===== config.mk =====
export PLATFORM = ihp-sg13g2
export DESIGN_NAME = axi_lite_reg_slave
export DESIGN_NICKNAME = d
export VERILOG_FILES = /design/src/rtl/axi_lite_pkg.sv /design/src/rtl/axi_lite_reg_slave.sv
export SDC_FILE = /design/constraint.sdc
export NUM_CORES = 1
export LEC_CHECK = 0
export BUFFER_PORTS_ARGS = -buffer_cell sg13g2_buf_4
export CAP_MARGIN = 20
export CORE_MARGIN = 24
export CORE_UTILIZATION = 50
export CTS_CLUSTER_DIAMETER = 50
export DETAILED_ROUTE_END_ITERATION = 6
export GPL_TIMING_DRIVEN = 0
export PLACE_DENSITY_LB_ADDON = 0.1
export SYNTH_ARGS = -nofsm -noshare
export SYNTH_HDL_FRONTEND = slang
export SYNTH_SLANG_ARGS = --single-unit

===== constraint.sdc =====
create_clock -name aclk -period 1.1 [get_ports aclk]
set_input_delay 0.11 -clock aclk [delete_from_list [all_inputs] [get_ports aclk]]
set_output_delay 0.11 -clock aclk [all_outputs]
set_load 0.1 [all_outputs]

===== src/rtl/axi_lite_pkg.sv =====
// Shared types for the AXI4-Lite register slave.
//   resp_t     : AXI response codes
//   wr_state_e : write-channel FSM states
//   rd_state_e : read-channel FSM states
//   merge()    : byte-lane merge of write data into an existing word
package axi_lite_pkg;

  typedef enum logic [1:0] {
    RESP_OKAY   = 2'b00,
    RESP_EXOKAY = 2'b01,
    RESP_SLVERR = 2'b10,
    RESP_DECERR = 2'b11
  } resp_t;

  typedef enum logic [2:0] {
    W_IDLE,
    W_HAVE_A,
    W_HAVE_D,
    W_COMMIT,
    W_RESP
  } wr_state_e;

  typedef enum logic {
    R_IDLE,
    R_RESP
  } rd_state_e;

  // Replace the bytes of old selected by wstrb with the matching bytes of wdata.
  function automatic logic [31:0] merge(input logic [31:0] old,
                                        input logic [31:0] wdata,
                                        input logic [3:0]  wstrb);
    logic [31:0] res;
    res = old;
    for (int i = 0; i < 4; i++)
      if (wstrb[i]) res[8*i +: 8] = wdata[8*i +: 8];
    return res;
  endfunction

endpackage


===== src/rtl/axi_lite_reg_slave.sv =====
// AXI4-Lite slave exposing NUM_REGS 32-bit read/write registers.
//   aclk, areset_n      : clock (rising edge), async active-low reset
//   AW*/W*/B*           : write address / data / response channels
//   AR*/R*              : read address / data channels
//   o_regs              : flattened register contents, reg k at [32k+31:32k]
//   o_wr_pulse          : one-cycle pulse for the register hit by a committed write
// One write and one read may be outstanding at a time; the two channels run
// independently. All outputs are registered, so no READY depends on a VALID.
module axi_lite_reg_slave
  import axi_lite_pkg::*;
#(
  parameter int          ADDR_W   = 32,
  parameter int          NUM_REGS = 8,
  parameter logic [31:0] RST_VAL  = 32'h0
) (
  input  logic                     aclk,
  input  logic                     areset_n,
  input  logic [ADDR_W-1:0]        AWADDR,
  input  logic                     AWVALID,
  output logic                     AWREADY,
  input  logic [31:0]              WDATA,
  input  logic [3:0]               WSTRB,
  input  logic                     WVALID,
  output logic                     WREADY,
  output logic [1:0]               BRESP,
  output logic                     BVALID,
  input  logic                     BREADY,
  input  logic [ADDR_W-1:0]        ARADDR,
  input  logic                     ARVALID,
  output logic                     ARREADY,
  output logic [31:0]              RDATA,
  output logic [1:0]               RRESP,
  output logic                     RVALID,
  input  logic                     RREADY,
  output logic [NUM_REGS*32-1:0]   o_regs,
  output logic [NUM_REGS-1:0]      o_wr_pulse
);

  localparam int IDX_W = (NUM_REGS > 1) ? $clog2(NUM_REGS) : 1;

  typedef struct packed {
    logic             ok;
    logic [IDX_W-1:0] idx;
  } dec_t;

  // Byte offset is ignored; any set bit above the register window is a miss.
  function automatic dec_t decode(input logic [ADDR_W-1:0] addr);
    logic [ADDR_W-1:0] word;
    dec_t              d;
    word  = addr >> 2;
    d.ok  = (word < ADDR_W'(NUM_REGS));
    d.idx = word[IDX_W-1:0];
    return d;
  endfunction

  logic [NUM_REGS-1:0][31:0] regs_q;
  logic [NUM_REGS-1:0]       pulse_q;

  // ---------------------------------------------------------------- write
  wr_state_e   wst_q;
  logic        awready_q, wready_q, bvalid_q;
  resp_t       bresp_q;
  dec_t        aw_dec_q;
  logic [31:0] wdata_q;
  logic [3:0]  wstrb_q;

  always_ff @(posedge aclk or negedge areset_n) begin
    if (!areset_n) begin
      wst_q     <= W_IDLE;
      awready_q <= 1'b1;
      wready_q  <= 1'b1;
      bvalid_q  <= 1'b0;
      bresp_q   <= RESP_OKAY;
      aw_dec_q  <= '0;
      wdata_q   <= '0;
      wstrb_q   <= '0;
      pulse_q   <= '0;
      regs_q    <= {NUM_REGS{RST_VAL}};
    end else begin
      pulse_q <= '0;
      case (wst_q)
        W_IDLE: begin
          if (AWVALID && awready_q && WVALID && wready_q) begin
            aw_dec_q  <= decode(AWADDR);
            wdata_q   <= WDATA;
            wstrb_q   <= WSTRB;
            awready_q <= 1'b0;
            wready_q  <= 1'b0;
            wst_q     <= W_COMMIT;
          end else if (AWVALID && awready_q) begin
            aw_dec_q  <= decode(AWADDR);
            awready_q <= 1'b0;
            wst_q     <= W_HAVE_A;
          end else if (WVALID && wready_q) begin
            wdata_q  <= WDATA;
            wstrb_q  <= WSTRB;
            wready_q <= 1'b0;
            wst_q    <= W_HAVE_D;
          end
        end
        W_HAVE_A: begin
          if (WVALID && wready_q) begin
            wdata_q  <= WDATA;
            wstrb_q  <= WSTRB;
            wready_q <= 1'b0;
            wst_q    <= W_COMMIT;
          end
        end
        W_HAVE_D: begin
          if (AWVALID && awready_q) begin
            aw_dec_q  <= decode(AWADDR);
            awready_q <= 1'b0;
            wst_q     <= W_COMMIT;
          end
        end
        W_COMMIT: begin
          // A miss still completes, just without touching any register.
          if (aw_dec_q.ok) begin
            regs_q[aw_dec_q.idx]  <= merge(regs_q[aw_dec_q.idx], wdata_q, wstrb_q);
            pulse_q[aw_dec_q.idx] <= 1'b1;
            bresp_q               <= RESP_OKAY;
          end else begin
            bresp_q <= RESP_SLVERR;
          end
          bvalid_q <= 1'b1;
          wst_q    <= W_RESP;
        end
        W_RESP: begin
          if (BREADY) begin
            bvalid_q  <= 1'b0;
            awready_q <= 1'b1;
            wready_q  <= 1'b1;
            wst_q     <= W_IDLE;
          end
        end
        default: wst_q <= W_IDLE;
      endcase
    end
  end

  // ----------------------------------------------------------------- read
  rd_state_e   rst_q;
  logic        arready_q, rvalid_q;
  logic [31:0] rdata_q;
  resp_t       rresp_q;
  dec_t        ar_dec;

  assign ar_dec = decode(ARADDR);

  // Sampling regs_q directly means a read captured on a commit edge
  // sees the pre-write contents.
  always_ff @(posedge aclk or negedge areset_n) begin
    if (!areset_n) begin
      rst_q     <= R_IDLE;
      arready_q <= 1'b1;
      rvalid_q  <= 1'b0;
      rdata_q   <= '0;
      rresp_q   <= RESP_OKAY;
    end else begin
      case (rst_q)
        R_IDLE: begin
          if (ARVALID) begin
            rdata_q   <= ar_dec.ok ? regs_q[ar_dec.idx] : 32'h0;
            rresp_q   <= ar_dec.ok ? RESP_OKAY : RESP_SLVERR;
            arready_q <= 1'b0;
            rvalid_q  <= 1'b1;
            rst_q     <= R_RESP;
          end
        end
        R_RESP: begin
          if (RREADY) begin
            rvalid_q  <= 1'b0;
            arready_q <= 1'b1;
            rst_q     <= R_IDLE;
          end
        end
        default: rst_q <= R_IDLE;
      endcase
    end
  end

  assign AWREADY    = awready_q;
  assign WREADY     = wready_q;
  assign BVALID     = bvalid_q;
  assign BRESP      = bresp_q;
  assign ARREADY    = arready_q;
  assign RVALID     = rvalid_q;
  assign RDATA      = rdata_q;
  assign RRESP      = rresp_q;
  assign o_regs     = regs_q;
  assign o_wr_pulse = pulse_q;

endmodule


===== ihp-sg13g2_excerpts/config.mk =====
# From ihp-sg13g2/config.mk (excerpt)
# The design's config.mk overrides what is set with ?=.
export DONT_USE_CELLS += \
sg13g2_lgcp_1 \
sg13g2_sighold \
sg13g2_slgcp_1 \
sg13g2_dfrbp_2
export CORE_MARGIN ?= 17.5
export PLACE_DENSITY ?= 0.65
export MIN_ROUTING_LAYER    ?= Metal2
export MAX_ROUTING_LAYER    ?= Metal5

===== ihp-sg13g2_excerpts/tech.lef =====
# From ihp-sg13g2/lef/sg13g2_tech.lef (excerpt)
LAYER Metal2
  TYPE ROUTING ;
  DIRECTION VERTICAL ;
  PITCH 0.48 ;
  WIDTH 0.20 ;
END Metal2
LAYER Metal3
  TYPE ROUTING ;
  DIRECTION HORIZONTAL ;
  PITCH 0.42 ;
  WIDTH 0.20 ;
END Metal3
LAYER Metal4
  TYPE ROUTING ;
  DIRECTION VERTICAL ;
  PITCH 0.48 ;
  WIDTH 0.20 ;
END Metal4
LAYER Metal5
  TYPE ROUTING ;
  DIRECTION HORIZONTAL ;
  PITCH 0.42 ;
  WIDTH 0.20 ;
END Metal5
# From ihp-sg13g2/lef/sg13g2_stdcell.lef (excerpt)
SITE CoreSite
  CLASS CORE ;
  SIZE 0.48 BY 3.78 ;
END CoreSite

===== ihp-sg13g2_excerpts/setRC.tcl =====
# From ihp-sg13g2/setRC.tcl (excerpt)
# Resistance in kohm and capacitance in pF, per um of wire. Final timing uses extracted values instead.
set_layer_rc -layer Metal2 -resistance 2.53519E-03 -capacitance 1.69121E-04
set_layer_rc -layer Metal3 -resistance 1.54329E-03 -capacitance 1.82832E-04
set_layer_rc -layer Metal4 -resistance 6.31424E-04 -capacitance 1.66454E-04
set_layer_rc -layer Metal5 -resistance 6.84051E-04 -capacitance 8.57431E-05
set_wire_rc -signal -resistance 2.07259E-03 -capacitance 1.73072E-04
set_wire_rc -clock -resistance 2.48603E-03 -capacitance 1.44812E-04

===== ihp-sg13g2_excerpts/cells.lib =====
/* Excerpt of the cell library that the flow read, with its values unchanged. It holds, for a
   selection of cell families, the type with the most instances after synthesis (run 1). Some cells
   of the worst setup path after layout (run 1) are included. Delay tables are given for some arcs
   of that path, cut to the rows and columns near its slews and loads. Other cells, attributes and
   tables are omitted. */
/* ihp-sg13g2/lib/sg13g2_stdcell_typ_1p20V_25C.lib */
library (sg13g2_stdcell_typ_1p20V_25C) {
  delay_model : table_lookup;
  capacitive_load_unit (1,pf);
  leakage_power_unit : "1pW";
  time_unit : "1ns";
  voltage_unit : "1V";
  input_threshold_pct_fall : 50;
  input_threshold_pct_rise : 50;
  nom_temperature : 25;
  nom_voltage : 1.2;
  output_threshold_pct_fall : 50;
  output_threshold_pct_rise : 50;
  slew_lower_threshold_pct_fall : 20;
  slew_lower_threshold_pct_rise : 20;
  slew_upper_threshold_pct_fall : 80;
  slew_upper_threshold_pct_rise : 80;
  operating_conditions (sg13g2_stdcell_typ_1p20V_25C) {
    process : 1;
    temperature : 25;
    voltage : 1.2;
  }
  lu_table_template (TIMING_DELAY_7x7ds1) {
    variable_1 : input_net_transition;
    variable_2 : total_output_net_capacitance;
  }
  cell (sg13g2_buf_8) {
    area : 23.5872;
    pin (X) {
      direction : "output";
      function : "A";
      timing () {
        related_pin : "A";
        timing_sense : positive_unate;
        timing_type : combinational;
        cell_fall (TIMING_DELAY_7x7ds1) {
          index_1 ("0.0186, 0.0966, 0.174");
          index_2 ("0.001, 0.1872, 0.312");
          values ( \
            "0.0630408, 0.128584, 0.164302", \
            "0.100198, 0.166951, 0.202729", \
            "0.124937, 0.193854, 0.229647" \
          );
        }
      }
    }
    pin (A) {
      direction : "input";
      capacitance : 0.00856578;
    }
  }
  cell (sg13g2_dfrbpq_1) {
    area : 48.9888;
    cell_leakage_power : 510.516;
    pin (Q) {
      direction : "output";
      function : "IQ";
    }
    pin (CLK) {
      direction : "input";
      capacitance : 0.00276968;
    }
    pin (D) {
      direction : "input";
      capacitance : 0.00141962;
    }
    pin (RESET_B) {
      direction : "input";
      capacitance : 0.00508666;
    }
    ff (IQ,IQN) {
      clear : "RESET_B'";
      clocked_on : "CLK";
      next_state : "D";
    }
  }
  cell (sg13g2_dfrbpq_2) {
    area : 50.8032;
    pin (Q) {
      direction : "output";
      function : "IQ";
      timing () {
        related_pin : "CLK";
        timing_sense : non_unate;
        timing_type : rising_edge;
        cell_rise (TIMING_DELAY_7x7ds1) {
          index_1 ("0.0186, 0.0966");
          index_2 ("0.001, 0.0468");
          values ( \
            "0.167479, 0.239245", \
            "0.205028, 0.276785" \
          );
        }
      }
    }
    pin (CLK) {
      direction : "input";
      capacitance : 0.00277906;
    }
    pin (D) {
      direction : "input";
      capacitance : 0.00142328;
    }
    pin (RESET_B) {
      direction : "input";
      capacitance : 0.00513072;
    }
    ff (IQ,IQN) {
      clear : "RESET_B'";
      clocked_on : "CLK";
      next_state : "D";
    }
  }
  cell (sg13g2_inv_4) {
    area : 10.8864;
    pin (Y) {
      direction : "output";
      function : "!(A)";
      timing () {
        related_pin : "A";
        timing_sense : negative_unate;
        timing_type : combinational;
        cell_rise (TIMING_DELAY_7x7ds1) {
          index_1 ("0.0186, 0.0966");
          index_2 ("0.001, 0.0936, 0.156");
          values ( \
            "0.01671, 0.0844096, 0.127816", \
            "0.031066, 0.126824, 0.17191" \
          );
        }
      }
    }
    pin (A) {
      direction : "input";
      capacitance : 0.0112211;
    }
  }
  cell (sg13g2_mux2_1) {
    area : 18.144;
    cell_leakage_power : 246.339;
    pin (X) {
      direction : "output";
      function : "(!S*A0)+(S*A1)";
    }
    pin (A0) {
      direction : "input";
      capacitance : 0.00278055;
    }
    pin (A1) {
      direction : "input";
      capacitance : 0.00288461;
    }
    pin (S) {
      direction : "input";
      capacitance : 0.00505031;
    }
  }
  cell (sg13g2_nand2_1) {
    area : 7.2576;
    cell_leakage_power : 81.2456;
    pin (Y) {
      direction : "output";
      function : "!(A*B)";
    }
    pin (A) {
      direction : "input";
      capacitance : 0.00288593;
    }
    pin (B) {
      direction : "input";
      capacitance : 0.00297812;
    }
  }
  cell (sg13g2_nand3b_1) {
    area : 12.7008;
    pin (Y) {
      direction : "output";
      function : "!(!A_N*B*C)";
      timing () {
        related_pin : "B";
        timing_sense : negative_unate;
        timing_type : combinational;
        cell_fall (TIMING_DELAY_7x7ds1) {
          index_1 ("0.0186, 0.0966");
          index_2 ("0.001, 0.0234, 0.039");
          values ( \
            "0.0562315, 0.19242, 0.285745", \
            "0.0810279, 0.225939, 0.319727" \
          );
        }
      }
    }
    pin (A_N) {
      direction : "input";
      capacitance : 0.00222256;
    }
    pin (B) {
      direction : "input";
      capacitance : 0.00297309;
    }
    pin (C) {
      direction : "input";
      capacitance : 0.00298984;
    }
  }
  cell (sg13g2_o21ai_1) {
    area : 9.072;
    cell_leakage_power : 126.64;
    pin (Y) {
      direction : "output";
      function : "!((A1+A2)*B1)";
      timing () {
        related_pin : "A1";
        timing_sense : negative_unate;
        timing_type : combinational;
        cell_rise (TIMING_DELAY_7x7ds1) {
          index_1 ("0.0966, 0.174, 0.3294");
          index_2 ("0.001, 0.0234");
          values ( \
            "0.0953483, 0.256032", \
            "0.113884, 0.283765", \
            "0.14018, 0.334521" \
          );
        }
      }
    }
    pin (A1) {
      direction : "input";
      capacitance : 0.00337155;
    }
    pin (A2) {
      direction : "input";
      capacitance : 0.0033406;
    }
    pin (B1) {
      direction : "input";
      capacitance : 0.00320963;
    }
  }
}

The excerpt's cells in the synthesized netlist (run 1)
{"cell": "dfrbpq_1", "count": 347, "area_um2": 16999.1}
{"cell": "o21ai_1", "count": 346, "area_um2": 3138.9}
{"cell": "nand2_1", "count": 329, "area_um2": 2387.8}
{"cell": "mux2_1", "count": 99, "area_um2": 1796.3}
{"cell": "buf_8", "count": 19, "area_um2": 448.2}
{"cell": "nand3b_1", "count": 13, "area_um2": 165.1}
{"cell": "inv_4", "count": 4, "area_um2": 43.5}
{"cell": "types not in the excerpt (28)", "count": 578, "area_um2": 8300.9}
{"cell": "total", "count": 1735, "area_um2": 33279.7}

Slew, load and delay along the final worst setup path (run 1)
With extracted wires. A load is pins plus wire; the timer also models wire resistance, so a delay can differ from the table's value at that load.
{"block": "layout_launch", "path_kind": "reg-to-reg", "launch_clk_at_ns": 0.4090}
{"cell": "dfrbpq_2", "pins": "CLK to Q", "edge_in_out": "rise to rise", "wire_delay_in_ns": 0.0000, "input_transition_ns": 0.0240, "fanout": 2, "load_cap_pF": 0.0297, "cell_delay_ns": 0.2147, "t_out_ns": 0.6236}
{"cell": "buf_16", "pins": "A to X", "edge_in_out": "rise to rise", "wire_delay_in_ns": 0.0005, "input_transition_ns": 0.0712, "fanout": 2, "load_cap_pF": 0.0144, "cell_delay_ns": 0.0840, "t_out_ns": 0.7082}
{"cell": "nand3b_1", "pins": "B to Y", "edge_in_out": "rise to fall", "wire_delay_in_ns": 0.0002, "input_transition_ns": 0.0202, "fanout": 1, "load_cap_pF": 0.0105, "cell_delay_ns": 0.1147, "t_out_ns": 0.8230}
{"cell": "buf_8", "pins": "A to X", "edge_in_out": "fall to fall", "wire_delay_in_ns": 0.0001, "input_transition_ns": 0.1116, "fanout": 4, "load_cap_pF": 0.0449, "cell_delay_ns": 0.1200, "t_out_ns": 0.9431}
{"cell": "buf_8", "pins": "A to X", "edge_in_out": "fall to fall", "wire_delay_in_ns": 0.0027, "input_transition_ns": 0.0345, "fanout": 2, "load_cap_pF": 0.0140, "cell_delay_ns": 0.0752, "t_out_ns": 1.0210}
{"cell": "nor3_2", "pins": "C to Y", "edge_in_out": "fall to rise", "wire_delay_in_ns": 0.0001, "input_transition_ns": 0.0213, "fanout": 3, "load_cap_pF": 0.0268, "cell_delay_ns": 0.1634, "t_out_ns": 1.1845}
{"cell": "buf_1", "pins": "A to X", "edge_in_out": "rise to rise", "wire_delay_in_ns": 0.0005, "input_transition_ns": 0.2018, "fanout": 1, "load_cap_pF": 0.0123, "cell_delay_ns": 0.1430, "t_out_ns": 1.3279}
{"cell": "nand2_2", "pins": "B to Y", "edge_in_out": "rise to fall", "wire_delay_in_ns": 0.0002, "input_transition_ns": 0.0624, "fanout": 1, "load_cap_pF": 0.0290, "cell_delay_ns": 0.1118, "t_out_ns": 1.4400}
{"cell": "buf_16", "pins": "A to X", "edge_in_out": "fall to fall", "wire_delay_in_ns": 0.0010, "input_transition_ns": 0.0990, "fanout": 7, "load_cap_pF": 0.1493, "cell_delay_ns": 0.1262, "t_out_ns": 1.5671}
{"cell": "inv_4", "pins": "A to Y", "edge_in_out": "fall to rise", "wire_delay_in_ns": 0.0028, "input_transition_ns": 0.0453, "fanout": 5, "load_cap_pF": 0.0533, "cell_delay_ns": 0.0651, "t_out_ns": 1.6350}
{"cell": "nand2_1", "pins": "A to Y", "edge_in_out": "rise to fall", "wire_delay_in_ns": 0.0004, "input_transition_ns": 0.0645, "fanout": 1, "load_cap_pF": 0.0232, "cell_delay_ns": 0.1471, "t_out_ns": 1.7824}
{"cell": "o21ai_1", "pins": "A1 to Y", "edge_in_out": "fall to rise", "wire_delay_in_ns": 0.0008, "input_transition_ns": 0.1559, "fanout": 1, "load_cap_pF": 0.0118, "cell_delay_ns": 0.1903, "t_out_ns": 1.9736}
{"block": "layout_path_end", "arrival_ns": 1.9738, "required_time_ns": 1.3464, "setup_slack_ns": -0.6275}

==> results of run 1 <==
-- cell usage after synthesis, types with 4 or more instances --
cell,n
a221oi_1,25
buf_2,53
a22oi_1,48
mux2_1,99
buf_1,26
a21o_1,13
nand3b_1,13
nor2_1,30
nand3_1,8
dfrbpq_1,347
a21oi_1,53
mux4_1,74
nand4_1,6
nand2_2,4
nand2b_1,40
and2_1,11
nor3_1,6
buf_8,19
inv_4,4
nor4_1,12
or2_1,10
buf_4,76
inv_2,5
buf_16,9
inv_1,19
o21ai_1,346
nor2b_1,40
nand2_1,329
-- layer usage --
layer	routed length (um)	vias to the layer above	share of wire, %
Metal3	61930	2240	41
Metal1	-	8251	-
Metal2	62370	10050	42
Metal5	1612	-	1.1
Metal4	24120	175	16
-- metrics by stage --
stage          instances  total power, mW
4_1_cts             2597            36.69
3_3_place_gp        2138            19.98
3_5_place_dp        2321            20.04
6_report            2642            37.30
2_1_floorplan       1736            19.08
5_1_grt             2642            37.73
-- cells by family (layout without fill, tap and decap cells) --
| logic type | Yosys count | count (layout) | synth area share [%] |
|---|---|---|---|
| AO/OA/AOI/OAI | 485 | 485 | 14.03 |
| buffers and inverters | 211 | 1117 | 8.451 |
| flip-flops | 347 | 347 | 51.08 |
| multiplexers | 173 | 173 | 13.87 |
| other | 1 | 2 | 0.02181 |
| AND/OR/NAND/NOR | 518 | 518 | 12.55 |
-- power by group through the flow --
stage               clock network, mW  registers, mW  logic [mW]
floorplan                           0           17.7        1.40
global placement                    0           17.8        2.20
detailed placement                  0           17.7        2.34
CTS                              16.6           17.6        2.54
global route                     17.3           17.6        2.83
finish                           17.0           17.6        2.74
-- final timing paths --
| check | from | end | slack (ns) | cells past startpoint |
|---|---|---|---|---|
| max | wst_q[0]$_DFFE_PN0P_ | o_regs[27]$_DFFE_PN0P_ | -0.63 | 11 |
| min | ARADDR[22] | RDATA[0]$_DFFE_PN0P_ | 0.14 | 6 |
| max reg2reg | wst_q[0]$_DFFE_PN0P_ | o_regs[27]$_DFFE_PN0P_ | -0.63 | 11 |
| min reg2reg | RDATA[7]$_DFFE_PN0P_ | RDATA[7]$_DFFE_PN0P_ | 0.28 | 2 |
| max in group asynchronous | areset_n | wdata_q[13]$_DFFE_PN0P_ | -0.12 | 6 |
| min in group asynchronous | areset_n | wstrb_q[3]$_DFFE_PN0P_ | 0.34 | 3 |
-- cell type report --
type | instances | area, um2
fill | 1955 | 12090
tie | 2 | 14.52
sequential | 347 | 17310
clock inverter | 23 | 176.0
timing repair buffer | 800 | 13760
buffer | 170 | 3964
inverter | 28 | 225.0
clock buffer | 96 | 4001
multi-input combinational | 1176 | 13740
-- tightest hold or removal path, stage by stage --
cell and delay [ns]:
buf_4 0.06, nor4_1 0.03, nand4_1 0.04, or2_1 0.09, buf_8 0.11, o21ai_1 0.06
-- repair_timing --
action	CTS	global route
hold buffers	64	0
setup endpoints to repair	359	438
endpoints found under the hold margin	52	0
pin swaps	137	142
setup buffers	104	55
gates resized for setup	487	210
-- sequential cells by signal (all words and copies together) (netlist names), 3 cells and up --
signal      count
o_regs        256
aw_dec_q        4
RDATA          32
o_wr_pulse      8
wdata_q        32
wstrb_q         4
wst_q           3
==> impl_metrics.tcl, run 1 <==
set metrics [dict create \
    clockPowerShare_pct 45.5 \
    comb_power_share_pct 7.4 \
    hold_viol_final 0 \
    clock_latency_ns 0.41 \
    grt_pass1_vias 18190 \
    ys_ff_latch 347 \
    path_delay_family "buffers and inverters" \
    wirelength_mm 150.0 \
    use_metal4_pct 4.119 \
    layout.nets 2707 \
    worstPathMaxFanout 7 \
    tritoncts "done" \
    cts_num_sinks 347 \
    critPathBufInv 6 \
    path_clk_slew_ns 0.03 \
    cts-htree-levels 4 \
    core_area_um2 65280 \
    numPortBuffers 402 \
    synth-main-ff-cell "dfrbpq_1" \
    start_util_pct 50.98 \
    tapCellCount 0 \
    pre_cts_ws_ns -1.695 \
    cts_inserted_buffers 75 \
    fin_setup_tns_ns -115.56 \
    crit_slowest_cell "dfrbpq_2" \
    antenna_cells 0 \
    place_area_um2 40890 \
    synth_top_cell_by_area "dfrbpq_1" \
    fin_skew_ns 0.02394 \
    slowest_delay_ns 0.21 \
    final-setup-viol-count 393 \
    place.gp.congestion 0.5834 \
    rsz0062_at_grt "true" \
    first_pass_iters 5 \
    grt_pass1_wl_mm 181.8 \
    cp-end-kind "flop" \
    cts_root_buf "buf_8" \
    required_ns 1.35 \
    rows 67 \
    drtIter0Drc 2697 \
    crit_arrival_ns 1.97 \
    gr-total-overflow 0 \
    p_sw_share_pct 18.60 \
    die_h_um 306 \
    netlist_area_um2 33280 \
    fmax_ghz 0.5789 \
    ir_drop_v 0.01690 \
    layout_common_cells "buf_4, o21ai_1, nand2_1" \
    yosysWarnings 1 \
    synthCells 1735 \
    crit_type "flop to flop" \
    grt_max_degree 17 \
    slew_violations 0 \
    start_kind "flop" \
    seqPwrFrac_pct 47.1 \
    dieWidth_um 306 \
    hold_slack_ns 0.1401 \
    min_period_over_period_pct 157.0 \
    post-route-drc-count 0 \
    layout-drive-gt1-share_pct 42.62 \
    synthTopCellsByArea "dfrbpq_1, o21ai_1, mux4_1" \
    use_metal2_pct 41.73 \
    drv_fanout 1 \
    hold_class "input pin to flop" \
    relSlewSlack_pct 81.32 \
    ant_nets 0 \
    failed_checks "max-fanout violations, negative setup slack" \
    grt_usage_pct 18.31 \
    leakage_nw 1492 \
    viasPerCell 7.840 \
    finalCriticalPeriod_ns 1.727 \
    globalRoutemetal3Util_pct 28.79 \
    synth_cell_types 35 \
    io_pins 412 \
    dp_hpwl_mm 98.69 \
    ys_seq_area_share_pct 51.08 \
    drt-wirelength-per-cell_um 56.79 \
    setup_ws_ns -0.6275 \
    via_count 20710 \
    power_switching_mw 6.938 \
    fin_area_um2 53190 \
    crit_chain "buf_16 -> nand3b_1 -> buf_8 -> buf_8 -> nor3_2 -> buf_1 -> nand2_2 -> buf_16 -> inv_4 -> nand2_1 -> o21ai_1" \
    die_area_um2 93640 \
    cts_buffer_depth 3 \
    post-route-util_pct 81.48 \
    antenna_found_initial 0 \
    area_growth_pct 59.83 \
    p_per_area_nw_per_um2 701.3 \
    synth.avg_cell_area_um2 19.18 \
    final_common_cell "buf_4" \
    synth_top_cell_area_share_pct 51.08 \
    status "finished, violations left" \
    worstMarginPinSlew_ns 0.4684 \
    p_int_mw 30.36 \
    busiest_layer "Metal2" \
    cap_violations 0 \
]
(Power assumes the default switching activity.)
==> run 2: changes to the inputs <==
- CTS_BUF_LIST: default -> sg13g2_buf_16
==> impl_metrics.tcl, run 2 (synthesis results as in run 1) <==
set metrics [dict create \
    status "finished, violations left" \
    failed_checks "max-fanout violations, negative setup slack" \
    rows 67 \
    worstPathMaxFanout 6 \
    fin_setup_tns_ns -115.33 \
    grt_usage_pct 18.76 \
    placed_cells 2321 \
    largest_reg_flops 256 \
    fin_cells 2672 \
    r2r_start "aw_dec_q[1]$_DFFE_PN0P_" \
    grt_pass1_vias 18450 \
    wirelength_mm 157.2 \
    ir_drop_v 0.02665 \
    die_h_um 306 \
    core_area_um2 65280 \
    layout-drive-gt1-share_pct 44.35 \
    holdCritStartpoint "ARADDR[3]" \
    leakage_nw 1464 \
    hold_class "input pin to flop" \
    crit_type "flop to flop" \
    p_per_area_nw_per_um2 678.6 \
    hold_viol_final 0 \
    rrSetupSlack_ns -0.56 \
    clockPowerShare_pct 44.8 \
    busiest_layer "Metal2" \
    cts_root_buf "buf_16" \
    numPortBuffers 402 \
    min_period_over_period_pct 151.3 \
    tritoncts "done" \
    p_sw_share_pct 19.08 \
    rr_endpoint "o_regs[64]$_DFFE_PN0P_" \
    fmax_ghz 0.6007 \
    min_path_cells 4 \
    nFillCells 1839 \
    layout.nets 2737 \
    antenna_cells 0 \
    worstMarginPinSlew_ns 0.3186 \
    hold_slack_ns 0.08673 \
    rr_worst_depth 10 \
    comb_power_share_pct 7.5 \
    gr-total-overflow 0 \
    area_growth_pct 63.21 \
    final-setup-viol-count 310 \
    relSlewSlack_pct 87.29 \
    seqPwrFrac_pct 47.7 \
    tapCellCount 0 \
    start_util_pct 50.98 \
    post-route-util_pct 83.21 \
    place_area_um2 40890 \
    setup_ws_ns -0.5648 \
    cts_inserted_buffers 75 \
    total_power_mw 36.86 \
    cp-end-kind "flop" \
    crit_arrival_ns 1.81 \
    rsz0062_at_grt "true" \
    drtIter0Drc 2805 \
    drt-wirelength-per-cell_um 58.84 \
    via_count 21370 \
    io_pins 412 \
    fin_area_um2 54320 \
    required_ns 1.25 \
    antenna_found_initial 0 \
    layout_common_cells "buf_4, o21ai_1, nand2_1" \
    fin_skew_ns 0.02205 \
    ant_nets 0 \
    start_kind "flop" \
    dieWidth_um 306 \
    hold_end "RDATA[0]$_DFFE_PN0P_" \
    cts-htree-levels 4 \
    die_area_um2 93640 \
    viasPerCell 7.999 \
    cts_num_sinks 347 \
    first_pass_iters 5 \
    use_metal2_pct 43.03 \
    final_common_cell "buf_4" \
    place.gp.congestion 0.5834 \
    cts_buffer_depth 3 \
    dp_hpwl_mm 98.69 \
    pre_cts_ws_ns -1.695 \
    drv_fanout 1 \
    cap_violations 0 \
    path_clk_slew_ns 0.03 \
    post-route-drc-count 0 \
    use_metal4_pct 4.715 \
    finalCriticalPeriod_ns 1.665 \
    clock_latency_ns 0.32 \
    p_int_mw 29.83 \
    grt_max_degree 17 \
    slew_violations 0 \
    grt_pass1_wl_mm 186.2 \
    power_switching_mw 7.033 \
    globalRoutemetal3Util_pct 28.94 \
]
==> run 2: area by class of cell <==
class,instances,area (um2),area share (%)
Inverter,28,364.7,0.6714
Tie cell,2,14.52,0.02672
Clock buffer,83,3765,6.931
Timing Repair Buffer,835,14750,27.16
Multi-Input combinational cell,1176,13780,25.37
Clock inverter,36,301.2,0.5545
Sequential cell,347,17320,31.88
Buffer,165,4026,7.412
==> run 2: per-layer routing <==
metal | share of wire, % | wire, um | vias to the layer above
Metal5 | 1.5 | 2333 | -
Metal4 | 18 | 28120 | 251
Metal3 | 41 | 63800 | 2423
Metal2 | 40 | 62970 | 10380
Metal1 | - | - | 8318
==> run 2: worst max-delay path: stages, from the launching register on <==
cell and delay [ns]:
dfrbpq_2 0.26, buf_16 0.11, buf_16 0.08, buf_16 0.07
buf_16 0.08, buf_16 0.07, nand3_1 0.13, o21ai_1 0.13
a221oi_1 0.18, a21o_2 0.21, o21ai_1 0.16
==> run 2: power by group through the flow <==
stage          combinational [mW]  clock (mW)  sequential [mW]
2_1_floorplan                1.40           0             17.7
3_3_place_gp                 2.20           0             17.8
3_5_place_dp                 2.34           0             17.7
4_1_cts                      2.50        16.1             17.6
5_1_grt                      2.86        16.8             17.6
6_report                     2.78        16.5             17.6
==> run 2: what timing repair did <==
item / CTS / global route
endpoints found under the setup margin: 441 / 450
resized for setup: 556 / 285
hold buffers: 44 / 0
cloned: 0 / 0
setup buffers: 115 / 106
pin swaps: 149 / 136
hold endpoints to repair: 46 / 0
==> run 2: how the worst max path moves through the flow <==
stage,from,to,cells past startpoint
finish,aw_dec_q[1]$_DFFE_PN0P_,o_regs[64]$_DFFE_PN0P_,10
global route,wst_q[0]$_DFFE_PN0P_,o_regs[184]$_DFFE_PN0P_,11
CTS,wst_q[0]$_DFFE_PN0P_,o_regs[153]$_DFFE_PN0P_,11
detailed placement,aw_dec_q[1]$_DFFE_PN0P_,o_regs[18]$_DFFE_PN0P_,13
global placement,areset_n,wdata_q[4]$_DFFE_PN0P_,1
floorplan,aw_dec_q[2]$_DFFE_PN0P_,o_regs[239]$_DFFE_PN0P_,9
